## src/rtl/spi_reg_pkg.sv

```systemverilog
// Shared types and constants for the SPI register slave.
package spi_reg_pkg;

    localparam int unsigned BYTE_W     = 8;
    localparam int unsigned CMD_RD_BIT = 7;
    localparam int unsigned CMD_ADDR_W = 7;
    localparam int unsigned BIT_CNT_W  = 3;

    typedef enum logic [1:0] {
        ST_IDLE  = 2'd0,
        ST_CMD   = 2'd1,
        ST_WDATA = 2'd2,
        ST_RDATA = 2'd3
    } spi_state_t;

    // True when the bit counter points at the last bit of a byte.
    function automatic logic last_bit(input logic [BIT_CNT_W-1:0] cnt);
        return cnt == BIT_CNT_W'(BYTE_W - 1);
    endfunction

endpackage

```

## src/rtl/spi_sync_edge.sv

```systemverilog
// Multi-flop synchronizer with rise/fall detection on the synced level.
module spi_sync_edge #(
    parameter int unsigned SYNC_STAGES = 2,
    parameter logic        IDLE_LEVEL  = 1'b0
) (
    input  logic clk,
    input  logic rst,
    input  logic din,
    output logic rise_c,
    output logic fall_c
);

    logic [SYNC_STAGES-1:0] sync_q;
    logic                   prev_q;
    logic                   level;

    // Synchronizer chain plus one flop holding the previous synced sample.
    always_ff @(posedge clk or posedge rst) begin
        if (rst) begin
            sync_q <= {SYNC_STAGES{IDLE_LEVEL}};
            prev_q <= IDLE_LEVEL;
        end else begin
            sync_q <= {sync_q[SYNC_STAGES-2:0], din};
            prev_q <= sync_q[SYNC_STAGES-1];
        end
    end

    assign level  = sync_q[SYNC_STAGES-1];
    assign rise_c = level & ~prev_q;
    assign fall_c = ~level & prev_q;

endmodule

```

## src/rtl/spi_reg_slave.sv

```systemverilog
// SPI mode-0 slave bridging command/data frames onto a simple register bus.
module spi_reg_slave
    import spi_reg_pkg::*;
#(
    parameter int unsigned SYNC_STAGES = 2,
    parameter int unsigned ADDR_W      = CMD_ADDR_W
) (
    input  logic              clk_clk,
    input  logic              reset_reset,
    input  logic              spi_sclk,
    input  logic              spi_mosi,
    input  logic              spi_ss_n,
    output logic              spi_miso,
    output logic              spi_miso_oe,
    output logic              wr_valid,
    output logic [ADDR_W-1:0] wr_addr,
    output logic [BYTE_W-1:0] wr_data,
    output logic              rd_req,
    output logic [ADDR_W-1:0] rd_addr,
    input  logic [BYTE_W-1:0] rd_data
);

    localparam int unsigned FLUSH_N = SYNC_STAGES + 1;
    localparam int unsigned FLUSH_W = $clog2(FLUSH_N + 1);

    logic sclk_rise;
    logic sclk_fall;

    logic [SYNC_STAGES-1:0] mosi_sync_q;
    logic [SYNC_STAGES-1:0] ss_sync_q;
    logic                   ss_prev_q;
    logic                   mosi_sync;
    logic                   ss_sync;
    logic                   ss_rise;
    logic                   ss_fall;

    logic [FLUSH_W-1:0] flush_q;
    logic               armed_q;

    spi_state_t          state_q,     state_d;
    logic [BIT_CNT_W-1:0] bit_cnt_q,  bit_cnt_d;
    logic [BYTE_W-2:0]   shift_in_q,  shift_in_d;
    logic [BYTE_W-1:0]   shift_out_q, shift_out_d;
    logic [ADDR_W-1:0]   addr_q,      addr_d;
    logic                load_q,      load_d;
    logic                miso_q,      miso_d;
    logic                wr_valid_q,  wr_valid_d;
    logic [ADDR_W-1:0]   wr_addr_q,   wr_addr_d;
    logic [BYTE_W-1:0]   wr_data_q,   wr_data_d;
    logic                rd_req_q,    rd_req_d;
    logic [ADDR_W-1:0]   rd_addr_q,   rd_addr_d;
    logic [BYTE_W-1:0]   rx_byte;

    // SCLK synchronizer with edge detection.
    spi_sync_edge #(
        .SYNC_STAGES (SYNC_STAGES),
        .IDLE_LEVEL  (1'b0)
    ) u_sclk_sync (
        .clk    (clk_clk),
        .rst    (reset_reset),
        .din    (spi_sclk),
        .rise_c (sclk_rise),
        .fall_c (sclk_fall)
    );

    // Plain synchronizers for MOSI and SS_n; SS_n keeps one extra sample for its edges.
    always_ff @(posedge clk_clk or posedge reset_reset) begin
        if (reset_reset) begin
            mosi_sync_q <= '0;
            ss_sync_q   <= '1;
            ss_prev_q   <= 1'b1;
        end else begin
            mosi_sync_q <= {mosi_sync_q[SYNC_STAGES-2:0], spi_mosi};
            ss_sync_q   <= {ss_sync_q[SYNC_STAGES-2:0], spi_ss_n};
            ss_prev_q   <= ss_sync_q[SYNC_STAGES-1];
        end
    end

    assign mosi_sync = mosi_sync_q[SYNC_STAGES-1];
    assign ss_sync   = ss_sync_q[SYNC_STAGES-1];
    assign ss_rise   = ss_sync & ~ss_prev_q;
    assign ss_fall   = ~ss_sync & ss_prev_q;

    // Arm frame start only after the chain has flushed and SS_n was seen high,
    // so a select held low across reset cannot start a phantom frame.
    always_ff @(posedge clk_clk or posedge reset_reset) begin
        if (reset_reset) begin
            flush_q <= '0;
            armed_q <= 1'b0;
        end else begin
            if (flush_q != FLUSH_W'(FLUSH_N)) begin
                flush_q <= flush_q + FLUSH_W'(1);
            end
            if (flush_q == FLUSH_W'(FLUSH_N) && ss_sync) begin
                armed_q <= 1'b1;
            end
        end
    end

    // FSM and datapath state register.
    always_ff @(posedge clk_clk or posedge reset_reset) begin
        if (reset_reset) begin
            state_q     <= ST_IDLE;
            bit_cnt_q   <= '0;
            shift_in_q  <= '0;
            shift_out_q <= '0;
            addr_q      <= '0;
            load_q      <= 1'b0;
            miso_q      <= 1'b0;
            wr_valid_q  <= 1'b0;
            wr_addr_q   <= '0;
            wr_data_q   <= '0;
            rd_req_q    <= 1'b0;
            rd_addr_q   <= '0;
        end else begin
            state_q     <= state_d;
            bit_cnt_q   <= bit_cnt_d;
            shift_in_q  <= shift_in_d;
            shift_out_q <= shift_out_d;
            addr_q      <= addr_d;
            load_q      <= load_d;
            miso_q      <= miso_d;
            wr_valid_q  <= wr_valid_d;
            wr_addr_q   <= wr_addr_d;
            wr_data_q   <= wr_data_d;
            rd_req_q    <= rd_req_d;
            rd_addr_q   <= rd_addr_d;
        end
    end

    // Next-state logic: SS_n release wins over everything, then MISO shifting, then per-state byte handling.
    always_comb begin
        state_d     = state_q;
        bit_cnt_d   = bit_cnt_q;
        shift_in_d  = shift_in_q;
        shift_out_d = shift_out_q;
        addr_d      = addr_q;
        load_d      = 1'b0;
        miso_d      = miso_q;
        wr_valid_d  = 1'b0;
        wr_addr_d   = wr_addr_q;
        wr_data_d   = wr_data_q;
        rd_req_d    = 1'b0;
        rd_addr_d   = rd_addr_q;
        rx_byte     = {shift_in_q, mosi_sync};

        if (ss_rise) begin
            state_d     = ST_IDLE;
            bit_cnt_d   = '0;
            shift_in_d  = '0;
            shift_out_d = '0;
            miso_d      = 1'b0;
        end else begin
            // Read data arrives the cycle after rd_req; load it one cycle later still.
            load_d = rd_req_q;
            if (load_q) begin
                shift_out_d = rd_data;
            end else if (sclk_fall && state_q != ST_IDLE) begin
                miso_d      = shift_out_q[BYTE_W-1];
                shift_out_d = {shift_out_q[BYTE_W-2:0], 1'b0};
            end

            unique case (state_q)
                ST_IDLE: begin
                    if (ss_fall && armed_q) begin
                        state_d     = ST_CMD;
                        bit_cnt_d   = '0;
                        shift_in_d  = '0;
                        shift_out_d = '0;
                        miso_d      = 1'b0;
                    end
                end
                ST_CMD: begin
                    if (sclk_rise) begin
                        shift_in_d = rx_byte[BYTE_W-2:0];
                        bit_cnt_d  = bit_cnt_q + BIT_CNT_W'(1);
                        if (last_bit(bit_cnt_q)) begin
                            if (rx_byte[CMD_RD_BIT]) begin
                                state_d   = ST_RDATA;
                                rd_req_d  = 1'b1;
                                rd_addr_d = ADDR_W'(rx_byte[CMD_ADDR_W-1:0]);
                                addr_d    = ADDR_W'(rx_byte[CMD_ADDR_W-1:0]) + ADDR_W'(1);
                            end else begin
                                state_d = ST_WDATA;
                                addr_d  = ADDR_W'(rx_byte[CMD_ADDR_W-1:0]);
                            end
                        end
                    end
                end
                ST_WDATA: begin
                    if (sclk_rise) begin
                        shift_in_d = rx_byte[BYTE_W-2:0];
                        bit_cnt_d  = bit_cnt_q + BIT_CNT_W'(1);
                        if (last_bit(bit_cnt_q)) begin
                            wr_valid_d = 1'b1;
                            wr_addr_d  = addr_q;
                            wr_data_d  = rx_byte;
                            addr_d     = addr_q + ADDR_W'(1);
                        end
                    end
                end
                ST_RDATA: begin
                    if (sclk_rise) begin
                        shift_in_d = rx_byte[BYTE_W-2:0];
                        bit_cnt_d  = bit_cnt_q + BIT_CNT_W'(1);
                        if (last_bit(bit_cnt_q)) begin
                            rd_req_d  = 1'b1;
                            rd_addr_d = addr_q;
                            addr_d    = addr_q + ADDR_W'(1);
                        end
                    end
                end
            endcase
        end
    end

    assign spi_miso    = miso_q;
    assign spi_miso_oe = ~ss_sync;
    assign wr_valid    = wr_valid_q;
    assign wr_addr     = wr_addr_q;
    assign wr_data     = wr_data_q;
    assign rd_req      = rd_req_q;
    assign rd_addr     = rd_addr_q;

endmodule

```

## config.mk

```make
export PLATFORM = ihp-sg13g2
export DESIGN_NAME = spi_reg_slave
export DESIGN_NICKNAME = d
export VERILOG_FILES = /design/src/rtl/spi_reg_pkg.sv /design/src/rtl/spi_sync_edge.sv /design/src/rtl/spi_reg_slave.sv
export SDC_FILE = /design/constraint.sdc
export NUM_CORES = 1
export LEC_CHECK = 0
export ABC_CLOCK_PERIOD_IN_PS = 4290
export BUFFER_PORTS_ARGS = -buffer_cell sg13g2_buf_2
export CORE_MARGIN = 30
export CORE_UTILIZATION = 60
export DETAILED_ROUTE_END_ITERATION = 10
export PLACE_DENSITY = 0.91
export RECOVER_POWER = 25
export SYNTH_ARGS = -nofsm -noshare
export SYNTH_HDL_FRONTEND = slang
export SYNTH_SLANG_ARGS = --single-unit
```

## constraint.sdc

```tcl
create_clock -name clk_clk -period 4.29 [get_ports clk_clk]
set_input_delay 0.6435 -clock clk_clk [delete_from_list [all_inputs] [get_ports clk_clk]]
set_output_delay 0.6435 -clock clk_clk [all_outputs]
set_load 0.01 [all_outputs]
```

==> flow_metrics.tcl, run 1 <==
set metrics [dict create \
    nNetsFinal 332 \
    max_cap_viol_count 0 \
    status "complete, but fails checks" \
    syn2layout_area_growth_pct 15.2 \
    synth_top_area_share_pct 60.6 \
    ys_types 30 \
    hold_buffers 0 \
    arrival_ns 1.55 \
    die-area_um2 23400 \
    viasPerCell 6.24 \
    metal2Wirelength_um 4550 \
    fanout_violations 1 \
    drive_gt1_share_pct 20.2 \
    fin_crit_ns 1.34 \
    power-per-cell-area_nw_per_um2 219 \
    yosysWarnings 1 \
    relSlewSlack_pct 84.7 \
    io_pins 39 \
    nWellTaps 0 \
    ant_nets 0 \
    cpPeakStageDelay_ns 0.25 \
    die_h_um 153 \
    crit_path_cell_trace "and3_2, nand3_1, nor3_1, buf_1, mux2_2" \
    insertion_delay_ns 0.33 \
    max_freq_ghz 0.746 \
    muxShareOfSynthArea_pct 12.8 \
    cts_buffer_depth 2 \
    wl_um 8380 \
    worst_setup_path_end_kind "register" \
    hpwl_um 6200 \
    tns_ns 0 \
    diodes 0 \
    fin_skew_ns 0.00341 \
    start_util_pct 61.8 \
    die_w_um 153 \
    hold_viol_final 0 \
    htree_levels 4 \
    violations "fanout limit" \
    via_count 1979 \
    routed-wl-metal4_um 314 \
    overflow 0 \
    setup_viol 0 \
    grt_pass1_vias 2070 \
    cpMaxStageDelayCell "dfrbpq_1" \
    synth_seq_cells 64 \
    wl_per_cell_um 26.4 \
    cp-startpoint "bit_cnt_q[0]" \
    slew_viol_final 0 \
    synth_area_um2 5170 \
    critPathBufInv 1 \
    min_path_type "register to register" \
    drt_iter0_drc 112 \
    irDropWorstVdd_mv 1.58 \
    grt_pass1_wl_um 13200 \
    synthCells 250 \
    finalCritPeriodShare_pct 31.3 \
    synth-xor-area-share_pct 1.40 \
    cts.clk_slew.worst_paths_ns 0.03 \
    rr_startpoint "bit_cnt_q[0]" \
    cts_resized 0 \
    yosysTopAreaCell "dfrbpq_1" \
    antenna_found_initial 0 \
    yosys.area_share.simple_pct 12.6 \
    routabilityCongestion 0.481 \
    cts-root-buf "buf_4" \
    grt_use_total_pct 5.06 \
    dr.pass1.iters 4 \
    synthFlopType "dfrbpq_1" \
    core_um2 8360 \
    synth_comb_area_leader "multiplexers" \
    wl_metal3_um 3520 \
    cts_buffers 17 \
    required_ns 4.50 \
    fillCellCount 369 \
    postCtsSetupBuffers 0 \
    tritoncts "done" \
    worst_pin_slew_ns 0.383 \
    syn_nets 263 \
    seq_area_frac_synth_pct 60.6 \
    leakagePower_nw 190 \
    path_class "register to register" \
    drc 0 \
    rows 24 \
    grt_max_degree 17 \
    finish.utilization_pct 71.2 \
    port_buffers 38 \
    synth_compound_area_share_pct 9.15 \
    cp_top_family "simple AND/OR/NAND/NOR gates" \
    ys_top_cells_by_area "dfrbpq_1, mux2_1, o21ai_1" \
    avgSynthCellArea_um2 20.7 \
    cp-start-kind "register" \
    hold_start "u_sclk_sync.sync_q[0]" \
    rsz0062_at_grt "false" \
    cp_max_fo 8 \
    cts.sinks 64 \
]
## worst paths after layout
| kind | to | slack, ns | cells past startpoint |
|---|---|---|---|
| min reg2reg | u_sclk_sync.sync_q[1] | 0.19 | 0 |
| min in group asynchronous | wr_data[5] | 0.57 | 2 |
| max in group asynchronous | rd_addr[5] | 2.96 | 5 |
| max | wr_data[6] | 2.95 | 5 |
| min | u_sclk_sync.sync_q[1] | 0.19 | 0 |
| max reg2reg | wr_data[6] | 2.95 | 5 |
## kinds of logic (layout without fill, tap and decap cells)
group,after synthesis,count (layout)
mux,36,36
flops,64,64
compound gates,50,50
simple gates,71,71
xor+xnor,5,5
buf+inv,24,91
## metal layers
layer | vias up | track usage, % | part of all wire [%]
Metal1 | 1059 | - | -
Metal2 | 862 | 13.1 | 54
Metal3 | 58 | 7.68 | 42
Metal4 | 0 | 0.0766 | 3.7
Metal5 | - | 0 | 0
## sequential cells by signal (all words and copies together) (netlist names), 2 cells and up
| signal | cells |
|---|---|
| addr_q | 7 |
| bit_cnt_q | 3 |
| flush_q | 2 |
| mosi_sync_q | 2 |
| rd_addr | 7 |
| shift_in_q | 7 |
| shift_out_q | 8 |
| ss_sync_q | 2 |
| state_q | 2 |
| u_sclk_sync.sync_q | 2 |
| wr_addr | 7 |
| wr_data | 8 |
## report_power, final
| group | internal, mW | switching [mW] |
|---|---|---|
| registers | 0.814 | 0.0102 |
| clock network | 0.280 | 0.150 |
| logic | 0.0199 | 0.0298 |
## per-stage QoR
| step | setup slack (ns) | area (um^2) | std cells | hold WS (ns) | power, mW |
|---|---|---|---|---|---|
| 4_1_cts | 2.95 | 5970 | 317 | 0.189 | 1.31 |
| 6_report | 2.95 | 5960 | 317 | 0.194 | 1.30 |
| 3_5_place_dp | 2.60 | 5580 | 300 | 0.185 | 0.881 |
| 3_3_place_gp | 2.64 | 5580 | 300 | 0.185 | 0.879 |
| 5_1_grt | 2.86 | 5960 | 317 | 0.195 | 1.34 |
| 2_1_floorplan | 2.32 | 5170 | 250 | 0.184 | 0.867 |
## cell usage in the layout (no fill, tap or decap), types with 2 or more instances in the layout
cell type	synthesis	final
inv_1	15	15
nand4_1	2	2
xnor2_1	4	4
o21ai_1	26	26
nor2_1	15	15
or2_1	3	3
buf_1	6	21
buf_8	1	16
nand3b_1	3	3
nand2_1	11	11
and2_1	4	4
a22oi_1	9	9
mux2_2	6	6
a21oi_1	14	14
nand3_1	9	9
mux2_1	30	30
and4_1	2	2
buf_2	1	38
dfrbpq_1	64	64
nor3_1	2	3
nand2b_1	10	11
nor2b_1	4	4
## Yosys cell counts, types with 2 or more instances
| cell | instances |
|---|---|
| dfrbpq_1 | 64 |
| nor3_1 | 2 |
| o21ai_1 | 26 |
| xnor2_1 | 4 |
| or2_1 | 3 |
| inv_1 | 15 |
| nor3_2 | 2 |
| nand4_1 | 2 |
| nand2_1 | 11 |
| nand3_1 | 9 |
| a22oi_1 | 9 |
| buf_1 | 6 |
| nand2b_1 | 10 |
| nand3b_1 | 3 |
| nor2_1 | 15 |
| and4_1 | 2 |
| nor2b_1 | 4 |
| and2_1 | 4 |
| mux2_1 | 30 |
| mux2_2 | 6 |
| a21oi_1 | 14 |
## layout make-up
cell class | count | area (um^2) | area share [%]
clock buffers | 17 | 392 | 6.58
inverters | 15 | 81.6 | 1.37
multi-input cells | 162 | 1850 | 31.1
flip-flops and latches | 64 | 3140 | 52.6
repair buffers | 59 | 497 | 8.35
Note: power is estimated with default switching activity, not from simulation.
==> run 2, diff against run 1 <==
--- a/config.mk
+++ b/config.mk
@@ -5,12 +5,13 @@
 export SDC_FILE = /design/constraint.sdc
 export NUM_CORES = 1
 export LEC_CHECK = 0
-export ABC_CLOCK_PERIOD_IN_PS = 4290
+export ABC_AREA = 1
+export ABC_CLOCK_PERIOD_IN_PS = 1090
 export BUFFER_PORTS_ARGS = -buffer_cell sg13g2_buf_2
 export CORE_MARGIN = 30
-export CORE_UTILIZATION = 60
+export CORE_UTILIZATION = 51
 export DETAILED_ROUTE_END_ITERATION = 10
-export PLACE_DENSITY = 0.91
+export PLACE_DENSITY = 0.83
 export RECOVER_POWER = 25
 export SYNTH_ARGS = -nofsm -noshare
 export SYNTH_HDL_FRONTEND = slang
==> constraint.sdc (replaced) <==
create_clock -name clk_clk -period 1.09 [get_ports clk_clk]
set_input_delay 0.1635 -clock clk_clk [delete_from_list [all_inputs] [get_ports clk_clk]]
set_output_delay 0.1635 -clock clk_clk [all_outputs]
set_load 0.01 [all_outputs]
==> flow_metrics.tcl, run 2 <==
set metrics [dict create \
    regArea_um2 3140 \
    netSwitchingFraction_pct 19.7 \
    finalCritPeriodShare_pct 95.5 \
    seqPwrFrac_pct 58.8 \
    drt_iter0_drc 91 \
    violations "fanout limit" \
    dr.pass1.iters 4 \
    synthCells 311 \
    cts.sinks 64 \
    insertion_delay_ns 0.33 \
    clkPwrFrac_pct 28.6 \
    htree_levels 4 \
    power.internal_mw 4.85 \
    synth_comb_area_leader "simple AND/OR/NAND/NOR gates" \
    yosysTopAreaCell "dfrbpq_1" \
    wl_per_cell_um 22.2 \
    start_util_pct 52.6 \
    relSlewSlack_pct 91.1 \
    final_cell_mix "dfrbpq_1, nand2_1, buf_2" \
    final_area_um2 6310 \
    ant_nets 0 \
    grt_pass1_wl_um 14000 \
    status "complete, but fails checks" \
    avgSynthCellArea_um2 16.7 \
    core_um2 9860 \
    port_buffers 38 \
    synth_compound_area_share_pct 14.6 \
    rr_endpoint "shift_in_q[2]" \
    antenna_found_initial 0 \
    multi_input_area_um2 1700 \
    tritoncts "done" \
    synth_area_um2 5190 \
    diodes 0 \
    hold_viol_final 0 \
    cp-start-kind "register" \
    via_count 2353 \
    synth_common_cells "dfrbpq_1, nand2_1, o21ai_1" \
    muxShareOfSynthArea_pct 0.350 \
    fin_crit_ns 1.04 \
    placed_cells 375 \
    power-per-cell-area_nw_per_um2 957 \
    synth_top_area_share_pct 60.5 \
    worst_pin_slew_ns 0.224 \
    die_w_um 161 \
    switchingPower_mw 1.19 \
    rsz0062_at_grt "true" \
    die_h_um 161 \
    seq_area_frac_synth_pct 60.5 \
    fanout_violations 1 \
    stdcell_count 407 \
    ys_types 25 \
    yosysWarnings 1 \
    cts.clk_slew.worst_paths_ns 0.03 \
    cp_max_fo 7 \
    synthFlopType "dfrbpq_1" \
    leakagePower_nw 268 \
    tns_ns 0 \
    viasPerCell 5.78 \
    arrival_ns 1.24 \
    overflow 0 \
    grt_use_total_pct 4.83 \
    syn2layout_area_growth_pct 21.6 \
    hpwl_um 6730 \
    pwr-share-comb_pct 12.5 \
    wl_um 9050 \
    metal2Wirelength_um 5070 \
    cts_buffers 17 \
    drc 0 \
    cp-startpoint "ss_prev_q" \
    synth.most_common_cell "dfrbpq_1" \
    min_path_type "input port to register" \
    drive_gt1_share_pct 23.6 \
    max_freq_ghz 0.961 \
    wl_metal3_um 3700 \
    cts_buffer_depth 2 \
    worstRegToRegCells 8 \
    rr_startpoint "ss_prev_q" \
    whs_path_depth 3 \
    mostFrequentLayoutCell "dfrbpq_1" \
    setup_viol 0 \
    hold_start "rd_data[5]" \
    die-area_um2 25900 \
    grt_pass1_vias 2309 \
    nWellTaps 0 \
    fillCellCount 469 \
    slew_viol_final 0 \
    worst_setup_path_end_kind "register" \
    max_cap_viol_count 0 \
    irDropWorstVdd_mv 9.73 \
    grt_max_degree 17 \
    io_pins 39 \
    synth-xor-area-share_pct 0 \
    syn_nets 324 \
    placed_cell_area_um2 5750 \
    routabilityCongestion 0.500 \
    path_class "register to register" \
    yosys.area_share.simple_pct 17.6 \
    synth_seq_cells 64 \
    required_ns 1.29 \
    rows 26 \
    nNetsFinal 422 \
    crit_end "shift_in_q[2]" \
    timing.hold.ws_ns 0.0234 \
    ys_top_cells_by_area "dfrbpq_1, nand2_1, o21ai_1" \
    cts-root-buf "buf_4" \
    r2r_slack_ns 0.05 \
    routed-wl-metal4_um 279 \
    fin_skew_ns 0.00481 \
]
==> run 2: cell families after synthesis <==
| kind of cell | count (synthesis) |
|---|---|
| and+or+nand+nor | 111 |
| AOI/OAI and AO/OA | 80 |
| DFF | 64 |
| muxes | 1 |
| buffers and inverters | 55 |
==> run 2: per-stage QoR <==
stage               power [mW]  setup WS [ns]  util, %
floorplan                 4.07          0.104        -
global placement          4.25         0.0617     58.3
detailed placement        4.28        0.00961     58.3
CTS                       6.02        0.00788     62.8
global route              6.27        -0.0491     63.9
finish                    6.03         0.0494     63.9
==> run 2: routing by layer <==
metal	vias up	GRT usage, %	share of wire (%)
Metal1	1255	-	-
Metal2	1039	12.6	56
Metal3	59	7.32	41
Metal4	0	0	3.1
Metal5	-	0	0
==> run 2: repair_timing <==
| action | in CTS | in global routing |
|---|---|---|
| resized for setup | 0 | 12 |
| endpoints found under the setup margin | 0 | 39 |
| setup buffers | 0 | 11 |
| hold buffers | 3 | 1 |
| hold endpoints to repair | 3 | 1 |
==> run 2: cell type report <==
| type | instances | area share, % |
|---|---|---|
| clock buffers | 17 | 6.22 |
| inverters | 46 | 4.17 |
| multi-input cells | 192 | 27.0 |
| flip-flops and latches | 64 | 49.8 |
| repair buffers | 88 | 12.9 |
==> run 2: worst min path at each step <==
stage               slack [ns]                    end
floorplan                 0.18         mosi_sync_q[1]
global placement          0.18           ss_sync_q[1]
detailed placement        0.18  u_sclk_sync.sync_q[1]
CTS                       0.01         shift_out_q[5]
global route              0.01         shift_out_q[4]
finish                    0.02         shift_out_q[5]
==> run 2: power groups by stage <==
| stage | logic [mW] | registers [mW] | clock network [mW] |
|---|---|---|---|
| floorplan | 0.499 | 3.57 | 0 |
| global placement | 0.681 | 3.57 | 0 |
| detailed placement | 0.704 | 3.58 | 0 |
| CTS | 0.715 | 3.55 | 1.75 |
| global route | 0.854 | 3.56 | 1.85 |
| finish | 0.757 | 3.55 | 1.73 |
==> run 2: critical path: stages (launching register included) <==
cell	delay (ns)
dfrbpq_1	0.19
inv_4	0.03
nor2_2	0.04
nor2_2	0.10
inv_2	0.05
o21ai_1	0.20
buf_2	0.17
nand2_1	0.08
o21ai_1	0.05
